File: src/rtl/pulse_width_meter.sv
// pulse_width_meter: measures high pulses on a 1-bit line in clock ticks.
// Latches the width of each accepted pulse, keeps a wrapping count of accepted
// pulses and strobes valid for one cycle per accepted pulse.
// Optional macro LOW_WIDTH_EN adds low-gap timing (low_width/low_valid).
module pulse_width_meter #(
    parameter int unsigned WIDTH     = 8,
    parameter int unsigned MIN_WIDTH = 1
) (
    input  logic             clk,
    input  logic             rst_n,
    input  logic             in0,
    output logic [WIDTH-1:0] width,
    output logic [WIDTH-1:0] count,
    output logic             valid,
    output logic             overflow,
`ifdef LOW_WIDTH_EN
    output logic [WIDTH-1:0] low_width,
    output logic             low_valid,
`endif
    output logic             busy
);

    localparam logic [WIDTH-1:0] RunMax = '1;
    localparam logic [WIDTH-1:0] RunOne = WIDTH'(1);
    localparam logic [WIDTH-1:0] MinRun = WIDTH'(MIN_WIDTH);

    typedef enum logic [1:0] {
        StArm,
        StIdle,
        StHigh
    } state_e;

    state_e           state_q, state_d;
    logic [WIDTH-1:0] run_q, run_d;
    logic             sat_q, sat_d;
    logic [WIDTH-1:0] width_q, width_d;
    logic [WIDTH-1:0] count_q, count_d;
    logic             valid_q, valid_d;
    logic             overflow_q, overflow_d;

    // Next-state logic: pulse timing, saturation and evaluation on the first low sample.
    always_comb begin
        state_d    = state_q;
        run_d      = run_q;
        sat_d      = sat_q;
        width_d    = width_q;
        count_d    = count_q;
        overflow_d = overflow_q;
        valid_d    = 1'b0;
        case (state_q)
            // A pulse in progress at reset release is discarded here.
            StArm: begin
                if (!in0) begin
                    state_d = StIdle;
                end
            end
            StIdle: begin
                if (in0) begin
                    state_d = StHigh;
                    run_d   = RunOne;
                    sat_d   = (RunOne == RunMax);
                end
            end
            StHigh: begin
                if (in0) begin
                    if (run_q != RunMax) begin
                        run_d = run_q + RunOne;
                    end
                    if (run_q >= RunMax - RunOne) begin
                        sat_d = 1'b1;
                    end
                end else begin
                    if (run_q >= MinRun) begin
                        width_d    = run_q;
                        overflow_d = sat_q;
                        count_d    = count_q + RunOne;
                        valid_d    = 1'b1;
                    end
                    state_d = StIdle;
                    run_d   = '0;
                    sat_d   = 1'b0;
                end
            end
            default: begin
                state_d = StArm;
            end
        endcase
    end

    // State and result registers.
    always_ff @(posedge clk or negedge rst_n) begin
        if (!rst_n) begin
            state_q    <= StArm;
            run_q      <= '0;
            sat_q      <= 1'b0;
            width_q    <= '0;
            count_q    <= '0;
            valid_q    <= 1'b0;
            overflow_q <= 1'b0;
        end else begin
            state_q    <= state_d;
            run_q      <= run_d;
            sat_q      <= sat_d;
            width_q    <= width_d;
            count_q    <= count_d;
            valid_q    <= valid_d;
            overflow_q <= overflow_d;
        end
    end

    assign width    = width_q;
    assign count    = count_q;
    assign valid    = valid_q;
    assign overflow = overflow_q;
    // Derived from the state register only, so no path from in0.
    assign busy     = (state_q == StHigh);

`ifdef LOW_WIDTH_EN
    logic [WIDTH-1:0] gap_q, gap_d;
    logic             gap_armed_q, gap_armed_d;
    logic [WIDTH-1:0] low_width_q, low_width_d;
    logic             low_valid_q, low_valid_d;

    // Gap timing: starts at 1 on the sample that ends a pulse, reported on the next rise.
    always_comb begin
        gap_d       = gap_q;
        gap_armed_d = gap_armed_q;
        low_width_d = low_width_q;
        low_valid_d = 1'b0;
        case (state_q)
            StArm: begin
                gap_armed_d = 1'b0;
            end
            StIdle: begin
                if (in0) begin
                    if (gap_armed_q) begin
                        low_width_d = gap_q;
                        low_valid_d = 1'b1;
                    end
                end else if (gap_q != RunMax) begin
                    gap_d = gap_q + RunOne;
                end
            end
            StHigh: begin
                if (!in0) begin
                    gap_d       = RunOne;
                    gap_armed_d = 1'b1;
                end
            end
            default: ;
        endcase
    end

    // Gap counter and low-gap result registers.
    always_ff @(posedge clk or negedge rst_n) begin
        if (!rst_n) begin
            gap_q       <= '0;
            gap_armed_q <= 1'b0;
            low_width_q <= '0;
            low_valid_q <= 1'b0;
        end else begin
            gap_q       <= gap_d;
            gap_armed_q <= gap_armed_d;
            low_width_q <= low_width_d;
            low_valid_q <= low_valid_d;
        end
    end

    assign low_width = low_width_q;
    assign low_valid = low_valid_q;
`endif

endmodule
File: config.mk
export PLATFORM = ihp-sg13g2
export DESIGN_NAME = pulse_width_meter
export DESIGN_NICKNAME = d
export VERILOG_FILES = /design/src/rtl/pulse_width_meter.sv
export SDC_FILE = /design/constraint.sdc
export NUM_CORES = 1
export LEC_CHECK = 0
export BUFFER_PORTS_ARGS = -buffer_cell sg13g2_buf_2
export CAP_MARGIN = 30
export CORE_UTILIZATION = 50
export CTS_CLUSTER_SIZE = 6
export DETAILED_ROUTE_END_ITERATION = 16
export HOLD_SLACK_MARGIN = 0.1
export PLACE_DENSITY_LB_ADDON = 0.1
export RECOVER_POWER = 25
export REMOVE_ABC_BUFFERS = 1
export SLEW_MARGIN = 30
export SYNTH_ARGS = -nofsm -noshare
export SYNTH_HDL_FRONTEND = slang
export SYNTH_SLANG_ARGS = --single-unit
File: constraint.sdc
create_clock -name clk -period 2.5 [get_ports clk]
set_input_delay 0.125 -clock clk [delete_from_list [all_inputs] [get_ports clk]]
set_output_delay 0.125 -clock clk [all_outputs]
set_load 0.05 [all_outputs]
==> results of run 1 <==
## state kept, by name (all words and copies together), names as in the netlist
register  cells
count         8
run_q         8
width         8
state_q       2
overflow      1
sat_q         1
valid         1
## worst max-delay path by stage
stage                          start  endpoint  cells after the start  slack [ns]
after floorplan           state_q[1]  overflow                      4        1.10
after global placement      run_q[2]  width[0]                      5        1.30
after detailed placement    run_q[2]  width[4]                      5        1.26
after CTS                   run_q[2]  width[4]                      5        1.25
after global routing        run_q[2]  width[4]                      5        1.13
final                       run_q[2]  width[4]                      5        1.26
## logic make-up (layout without fill, tap and decap cells)
| kind of cell | after synthesis | count (layout) | share of synthesized area [%] |
|---|---|---|---|
| simple gates | 45 | 45 | 17.31 |
| flops | 29 | 29 | 56.01 |
| compound gates | 25 | 25 | 9.651 |
| buf+inv | 14 | 51 | 6.009 |
| mux | 9 | 9 | 6.438 |
| xor+xnor | 8 | 8 | 4.578 |
## cells in the final DEF (no fill, tap or decap)
| master | synthesis | final |
|---|---|---|
| sg13g2_dfrbpq_1 | 29 | 29 |
| sg13g2_nand2_2 | 2 | 2 |
| sg13g2_a22oi_1 | 4 | 4 |
| sg13g2_nor2b_2 | 2 | 2 |
| sg13g2_o21ai_1 | 9 | 9 |
| sg13g2_inv_1 | 6 | 9 |
| sg13g2_a21oi_1 | 10 | 10 |
| sg13g2_mux2_1 | 9 | 9 |
| sg13g2_and4_1 | 3 | 3 |
| sg13g2_and2_1 | 3 | 3 |
| sg13g2_nand4_1 | 8 | 8 |
| sg13g2_nand3_1 | 4 | 4 |
| sg13g2_nor3_1 | 1 | 1 |
| sg13g2_dlygate4sd3_1 | 0 | 1 |
| sg13g2_nor2_1 | 3 | 3 |
| sg13g2_nor4_1 | 3 | 3 |
| sg13g2_a221oi_1 | 2 | 2 |
| sg13g2_nand2_1 | 10 | 10 |
| sg13g2_and3_1 | 2 | 2 |
| sg13g2_xnor2_1 | 8 | 8 |
| sg13g2_buf_1 | 1 | 12 |
| sg13g2_nor2b_1 | 3 | 3 |
| sg13g2_buf_4 | 1 | 9 |
| sg13g2_buf_2 | 3 | 20 |
| sg13g2_nand2b_1 | 1 | 1 |
## stage by stage
step | instances | hold WS (ns) | util (%)
5_1_grt | 167 | 0.2436 | 59.33
2_1_floorplan | 122 | 0.1777 | -
6_report | 167 | 0.2240 | 59.33
4_1_cts | 167 | 0.1477 | 59.37
3_3_place_gp | 154 | 0.2583 | 55.97
3_5_place_dp | 154 | 0.2640 | 55.97
## final cells by class
| cell class | count | area, sq um |
|---|---|---|
| Clock inverter | 3 | 16.33 |
| Clock buffer | 9 | 130.6 |
| Sequential cell | 29 | 1421 |
| Fill cell | 253 | 1952 |
| Multi-Input combinational cell | 87 | 963.4 |
| Timing Repair Buffer | 33 | 284.9 |
| Inverter | 6 | 32.66 |
## where the power goes
| group | total [mW] | internal [mW] | switching (mW) |
|---|---|---|---|
| combinational | 0.185 | 0.0599 | 0.125 |
| clock | 0.245 | 0.135 | 0.110 |
| sequential | 0.731 | 0.699 | 0.0325 |
| total | 1.16 | 0.894 | 0.268 |
## routing by layer
metal	wire, um	track usage (%)	part of all wire, %	vias up
Metal5	0	0	0	-
Metal4	88	0	2.1	0
Metal3	1893	9.298	46	20
Metal2	2138	14.04	52	485
Metal1	-	-	-	559
## worst max-delay path: cells and delay by family (launching register included)
| family | cells | cell delay, ns |
|---|---|---|
| buf+inv | 1 | 0.20 |
| simple gates | 3 | 0.49 |
| mux | 1 | 0.20 |
| flops | 1 | 0.24 |
## Yosys cell counts
cell type,n
sg13g2_dfrbpq_1,29
sg13g2_a21oi_1,10
sg13g2_nand2_1,10
sg13g2_mux2_1,9
sg13g2_o21ai_1,9
sg13g2_nand4_1,8
sg13g2_xnor2_1,8
sg13g2_inv_1,6
sg13g2_a22oi_1,4
sg13g2_nand3_1,4
sg13g2_and2_1,3
sg13g2_and4_1,3
sg13g2_buf_2,3
sg13g2_buf_8,3
sg13g2_nor2_1,3
sg13g2_nor2b_1,3
sg13g2_nor4_1,3
sg13g2_a221oi_1,2
sg13g2_and3_1,2
sg13g2_nand2_2,2
sg13g2_nor2b_2,2
sg13g2_buf_1,1
sg13g2_buf_4,1
sg13g2_nand2b_1,1
sg13g2_nor3_1,1
==> out/metrics.cfg, run 1 <==
[sta]
achievable-frequency_ghz = 0.8033
maxSlewViolCount = 0
worst_slew_pin_slew_ns = 0.2673
post-route-period-util_pct = 49.79
timing.setup.tns_ns = 0
number_of_max_fanout_violations_in_the_final_report = 0
grt_setup_unrepaired = false
timing.final.hold_violations = 0
period_needed_ns = 1.245
timing.slew.headroom_pct = 89.34
layout_setup_ws_ns = 1.255
setup_viol_count_final = 0
final.setup_skew_ns = 0.003680

[cts]
clock_sink_count = 29
post_cts_hold_buffer_count = 1
cts_tree = done
h-tree-depth = 3
clk_transition_reported_paths_ns = 0.04
clk_tree_root_cell = sg13g2_buf_4
cts_buffers = 9
cts_setup_buffers = 0
clk-insertion-delay-late_ns = 0.21
cts_resized = 0
clock_tree.buffer_depth = 2

[synth]
synth-seq-cells = 29
synth_top_cell_by_area = sg13g2_dfrbpq_1
synthesis.instances = 130
synth.area.top_cells = sg13g2_dfrbpq_1 (56%), sg13g2_mux2_1 (6.4%), sg13g2_xnor2_1 (4.6%)
syn_area_sq_um = 2537
synth.distinct_cells = 25
syn-mean-instance-area_sq_um = 19.51
synth.yosys.seq_area_share_pct = 56.01
netlist.area_leader.share_pct = 56.01
yosysWarnings = 1

[setup_path]
startpoint_to_endpoint_class_of_the_critical_path = flip-flop to flip-flop
critical_path_peak_fanout = 8
critical_path.endpoint_type = flip-flop
worstPathCellList = nor4_1, nand2_2, nand2_2, buf_1, mux2_1
critical_path.max_stage_delay_ns = 0.24
cpMaxStageDelayCell = sg13g2_dfrbpq_1
cp.required_ns = 2.60
startpoint_type = flip-flop
r2r-start = run_q[2]
worst_reg2reg_endpoint = width[4]
reg2reg_depth = 5
arrival_ns = 1.34
cell_repeated_most_along_the_worst_path = sg13g2_nand2_2
slack_of_the_worst_reg_to_reg_path_ns = 1.26

[die]
top_level_ports = 22
floorplan.die_area_sq_um = 11280
die_width_um = 106.2
core.rowCount = 18
die_h_um = 106.2
initial_utilization_pct = 52.83
placeableCoreArea_sq_um = 4801
tap_cells = 0

[status]
status = completed

[route]
drt_first_pass_iters = 4
via_count = 1064
final_antenna_net_count = 0
avg_wl_per_cell_um = 24.66
drt_drc_violations_left = 0
routed_wirelength_um = 4119
detail_route.iter0.violations = 69
detail_route.vias_per_cell = 6.371

[power_and_ir_drop]
irDropWorstVdd_mv = 2.747
fin_total_pwr_mw = 1.162
leak_pwr_nw = 137.3
power.density_cell_area_nw_per_um2 = 408.0

[placement]
placed_cell_area_sq_um = 2687
port_buffers = 21
gp_congestion = 0.4799
dp_hpwl_um = 3032
dp_slack_ns = 1.263

[cells_and_area]
layout-drive-gt1-share_pct = 19.76
antenna-diode-count = 0
final_area_sq_um = 2849
final_nets = 169
area_growth_syn_to_layout_pct = 12.30

[flow_run]
cap_viol_max_count = 0

[global_route]
grt_pass1_vias = 1109
grt.total_usage_pct = 5.697
grt_pass1_wl_um = 6876
grt_max_degree = 9
antenna_violations_before_repair = 0
grt.overflow.total = 0

[worst_hold_path]
hold_path.class = primary input to async pin

Note: power is estimated with default switching activity, not from simulation.
==> run 2, diff against run 1 <==
==> constraint.sdc (replaced) <==
create_clock -name clk -period 1.1 [get_ports clk]
set_input_delay 0.055 -clock clk [delete_from_list [all_inputs] [get_ports clk]]
set_output_delay 0.055 -clock clk [all_outputs]
set_load 0.05 [all_outputs]
==> out/metrics.cfg, run 2 (synthesized netlist as in run 1, its figures left out) <==
[sta]
worst_slew_pin_slew_ns = 0.2246  ; was 0.2673 ns
achievable-frequency_ghz = 0.9802
maxSlewViolCount = 0  ; unchanged
timing.slew.headroom_pct = 91.04  ; was 89.34%
timing.final.hold_violations = 0  ; unchanged
finalHoldWorstSlack_ns = 0.2907  ; was 0.2240 ns
post-route-period-util_pct = 92.74
setup_viol_count_final = 0  ; unchanged
final.setup_skew_ns = 0.008676  ; was 0.003680 ns
period_needed_ns = 1.020
number_of_max_fanout_violations_in_the_final_report = 0  ; unchanged

[global_route]
grt_pass1_vias = 1105  ; was 1109
grt_max_degree = 9  ; unchanged
grt_pass1_wl_um = 6962  ; was 6876 um
grt.overflow.total = 0  ; unchanged
grt.total_usage_pct = 5.810  ; was 5.697%
antenna_violations_before_repair = 0  ; unchanged

[power_and_ir_drop]
leak_pwr_nw = 130.7  ; was 137.3 nW
internal_power_mw = 2.037  ; was 0.8937 mW
combPwrFrac_pct = 16.5  ; was 16.0%
power.density_cell_area_nw_per_um2 = 898.3  ; was 408.0 nW/um^2
seq_power_share_pct = 62.6  ; was 62.9%
fin_total_pwr_mw = 2.639  ; was 1.162 mW
swShare_pct = 22.81  ; was 23.10%
switching_power_mw = 0.6020  ; was 0.2684 mW
irDropWorstVdd_mv = 4.352  ; was 2.747 mV
share_clk_of_total_power_pct = 21.0  ; was 21.1%

[setup_path]
critical_path.max_stage_delay_ns = 0.19  ; was 0.24 ns
startpoint_type = flip-flop  ; unchanged
r2r-start = run_q[0]  ; was run_q[2]
startpoint_to_endpoint_class_of_the_critical_path = flip-flop to output port  ; was flip-flop to flip-flop
critical_path.endpoint_type = output port  ; was flip-flop
cp.required_ns = 1.04  ; was 2.60 ns
worst_reg2reg_endpoint = run_q[7]  ; was width[4]
critical_path_peak_fanout = 7  ; was 8
slack_of_the_worst_reg_to_reg_path_ns = 0.08  ; was 1.26 ns
worstPathCellList = nor2b_2, buf_1, buf_2, buf_4  ; was nor4_1, nand2_2, nand2_2, buf_1, mux2_1
cpMaxStageDelayCell = sg13g2_dfrbpq_1  ; unchanged
reg2reg_depth = 4  ; was 5
arrival_ns = 0.97  ; was 1.34 ns

[die]
placeableCoreArea_sq_um = 4801  ; unchanged
die_h_um = 106.2  ; unchanged
core.rowCount = 18  ; unchanged
die_width_um = 106.2  ; unchanged
tap_cells = 0  ; unchanged
initial_utilization_pct = 52.83  ; unchanged
top_level_ports = 22  ; unchanged
floorplan.die_area_sq_um = 11280  ; unchanged

[route]
via_count = 1099  ; was 1064
final_antenna_net_count = 0  ; unchanged
drt_drc_violations_left = 0  ; unchanged
detail_route.vias_per_cell = 6.209  ; was 6.371
avg_wl_per_cell_um = 23.56  ; was 24.66 um
detail_route.iter0.violations = 100  ; was 69
routed_wirelength_um = 4171  ; was 4119 um
drt_first_pass_iters = 4  ; unchanged

[cells_and_area]
mostFrequentLayoutCells = sg13g2_dfrbpq_1 (29), sg13g2_buf_1 (28), sg13g2_buf_2 (11)  ; was sg13g2_dfrbpq_1 (29), sg13g2_buf_2 (20), sg13g2_buf_1 (12), sg13g2_nand2_1 (10), sg13g2_a21oi_1 (10)
final_area_sq_um = 2938  ; was 2849 sq um
finalNonFillerCells = 177  ; was 167
antenna-diode-count = 0  ; unchanged
post_route_utilization_pct = 61.19  ; was 59.33%
layout.filler_cells = 257  ; was 253
area_growth_syn_to_layout_pct = 15.81  ; was 12.30%
layout-drive-gt1-share_pct = 14.69  ; was 19.76%
final_nets = 179  ; was 169
layout.cells.most_common = sg13g2_dfrbpq_1  ; unchanged

[cts]
h-tree-depth = 3  ; unchanged
cts_buffers = 9  ; unchanged
clock_tree.buffer_depth = 2  ; unchanged
clk-insertion-delay-late_ns = 0.22  ; was 0.21 ns
clk_tree_root_cell = sg13g2_buf_4  ; unchanged
clock_sink_count = 29  ; unchanged
cts_tree = done  ; unchanged
clk_transition_reported_paths_ns = 0.04  ; about the same

[status]
status = completed  ; unchanged

[worst_hold_path]
hold_path_end = count[7]
startpoint_of_the_lowest_slack_hold_path = count[7]
hold_path.class = flip-flop to flip-flop  ; was primary input to async pin
min_path_cells = 1

[placement]
placed_cell_area_sq_um = 2756  ; was 2687 sq um
dp_cells = 161  ; was 154
dp_hpwl_um = 3194  ; was 3032 um
gp_congestion = 0.4833  ; was 0.4799
port_buffers = 21  ; unchanged

[flow_run]
cap_viol_max_count = 0  ; unchanged

run 2: how the worst max path moves through the flow:
stage,startpoint,slack (ns),endpoint,cells past startpoint
6_report,state_q[1],0.08,busy,4
5_1_grt,run_q[0],-0.006,run_q[7],4
4_1_cts,state_q[1],0.008,busy,4
3_5_place_dp,run_q[7],0.07,run_q[1],4
3_3_place_gp,run_q[7],0.10,run_q[1],4
2_1_floorplan,state_q[1],-0.30,overflow,4
run 2: layer usage:
metal | routed length (um) | track usage (%) | share of wire (%)
Metal2 | 2200 | 14.69 | 53
Metal3 | 1865 | 9.199 | 45
Metal4 | 104 | 0 | 2.5
Metal5 | 0 | 0 | 0
run 2: power by group through the flow:
stage	combinational [mW]	sequential [mW]	clock, mW
floorplan	0.128	1.82	0
finish	0.434	1.65	0.553
global route	0.467	1.67	0.626
CTS	0.449	1.65	0.570
detailed placement	0.444	1.67	0
global placement	0.439	1.67	0
run 2: worst max-delay path, delay by kind of cell (launching register included):
family / cells / cell delay [ns]
AND/OR/NAND/NOR: 1 / 0.11
buffers and inverters: 3 / 0.45
flip-flops: 1 / 0.19
run 2: per-stage QoR:
step,setup WS (ns),setup TNS [ns]
detailed placement,0.07477,0
finish,0.07984,0
global route,-0.006489,-0.006489
global placement,0.1041,0
floorplan,-0.3025,-4.389
CTS,0.007990,0
run 2: what timing repair did:
item,4_1_cts,5_1_grt
setup buffers,0,2
gates resized for setup,0,2
endpoints found under the hold margin,4,0
setup endpoints to repair,0,4
hold buffers,2,0
run 2: layout make-up:
class | instances | area, sq um | share of cell area, %
sequential | 29 | 1421 | 48.36
timing repair buffer | 43 | 373.8 | 12.72
clock buffer | 9 | 130.6 | 4.447
clock inverter | 3 | 16.33 | 0.5559
inverter | 6 | 32.66 | 1.112
multi-input combinational | 87 | 963.4 | 32.80
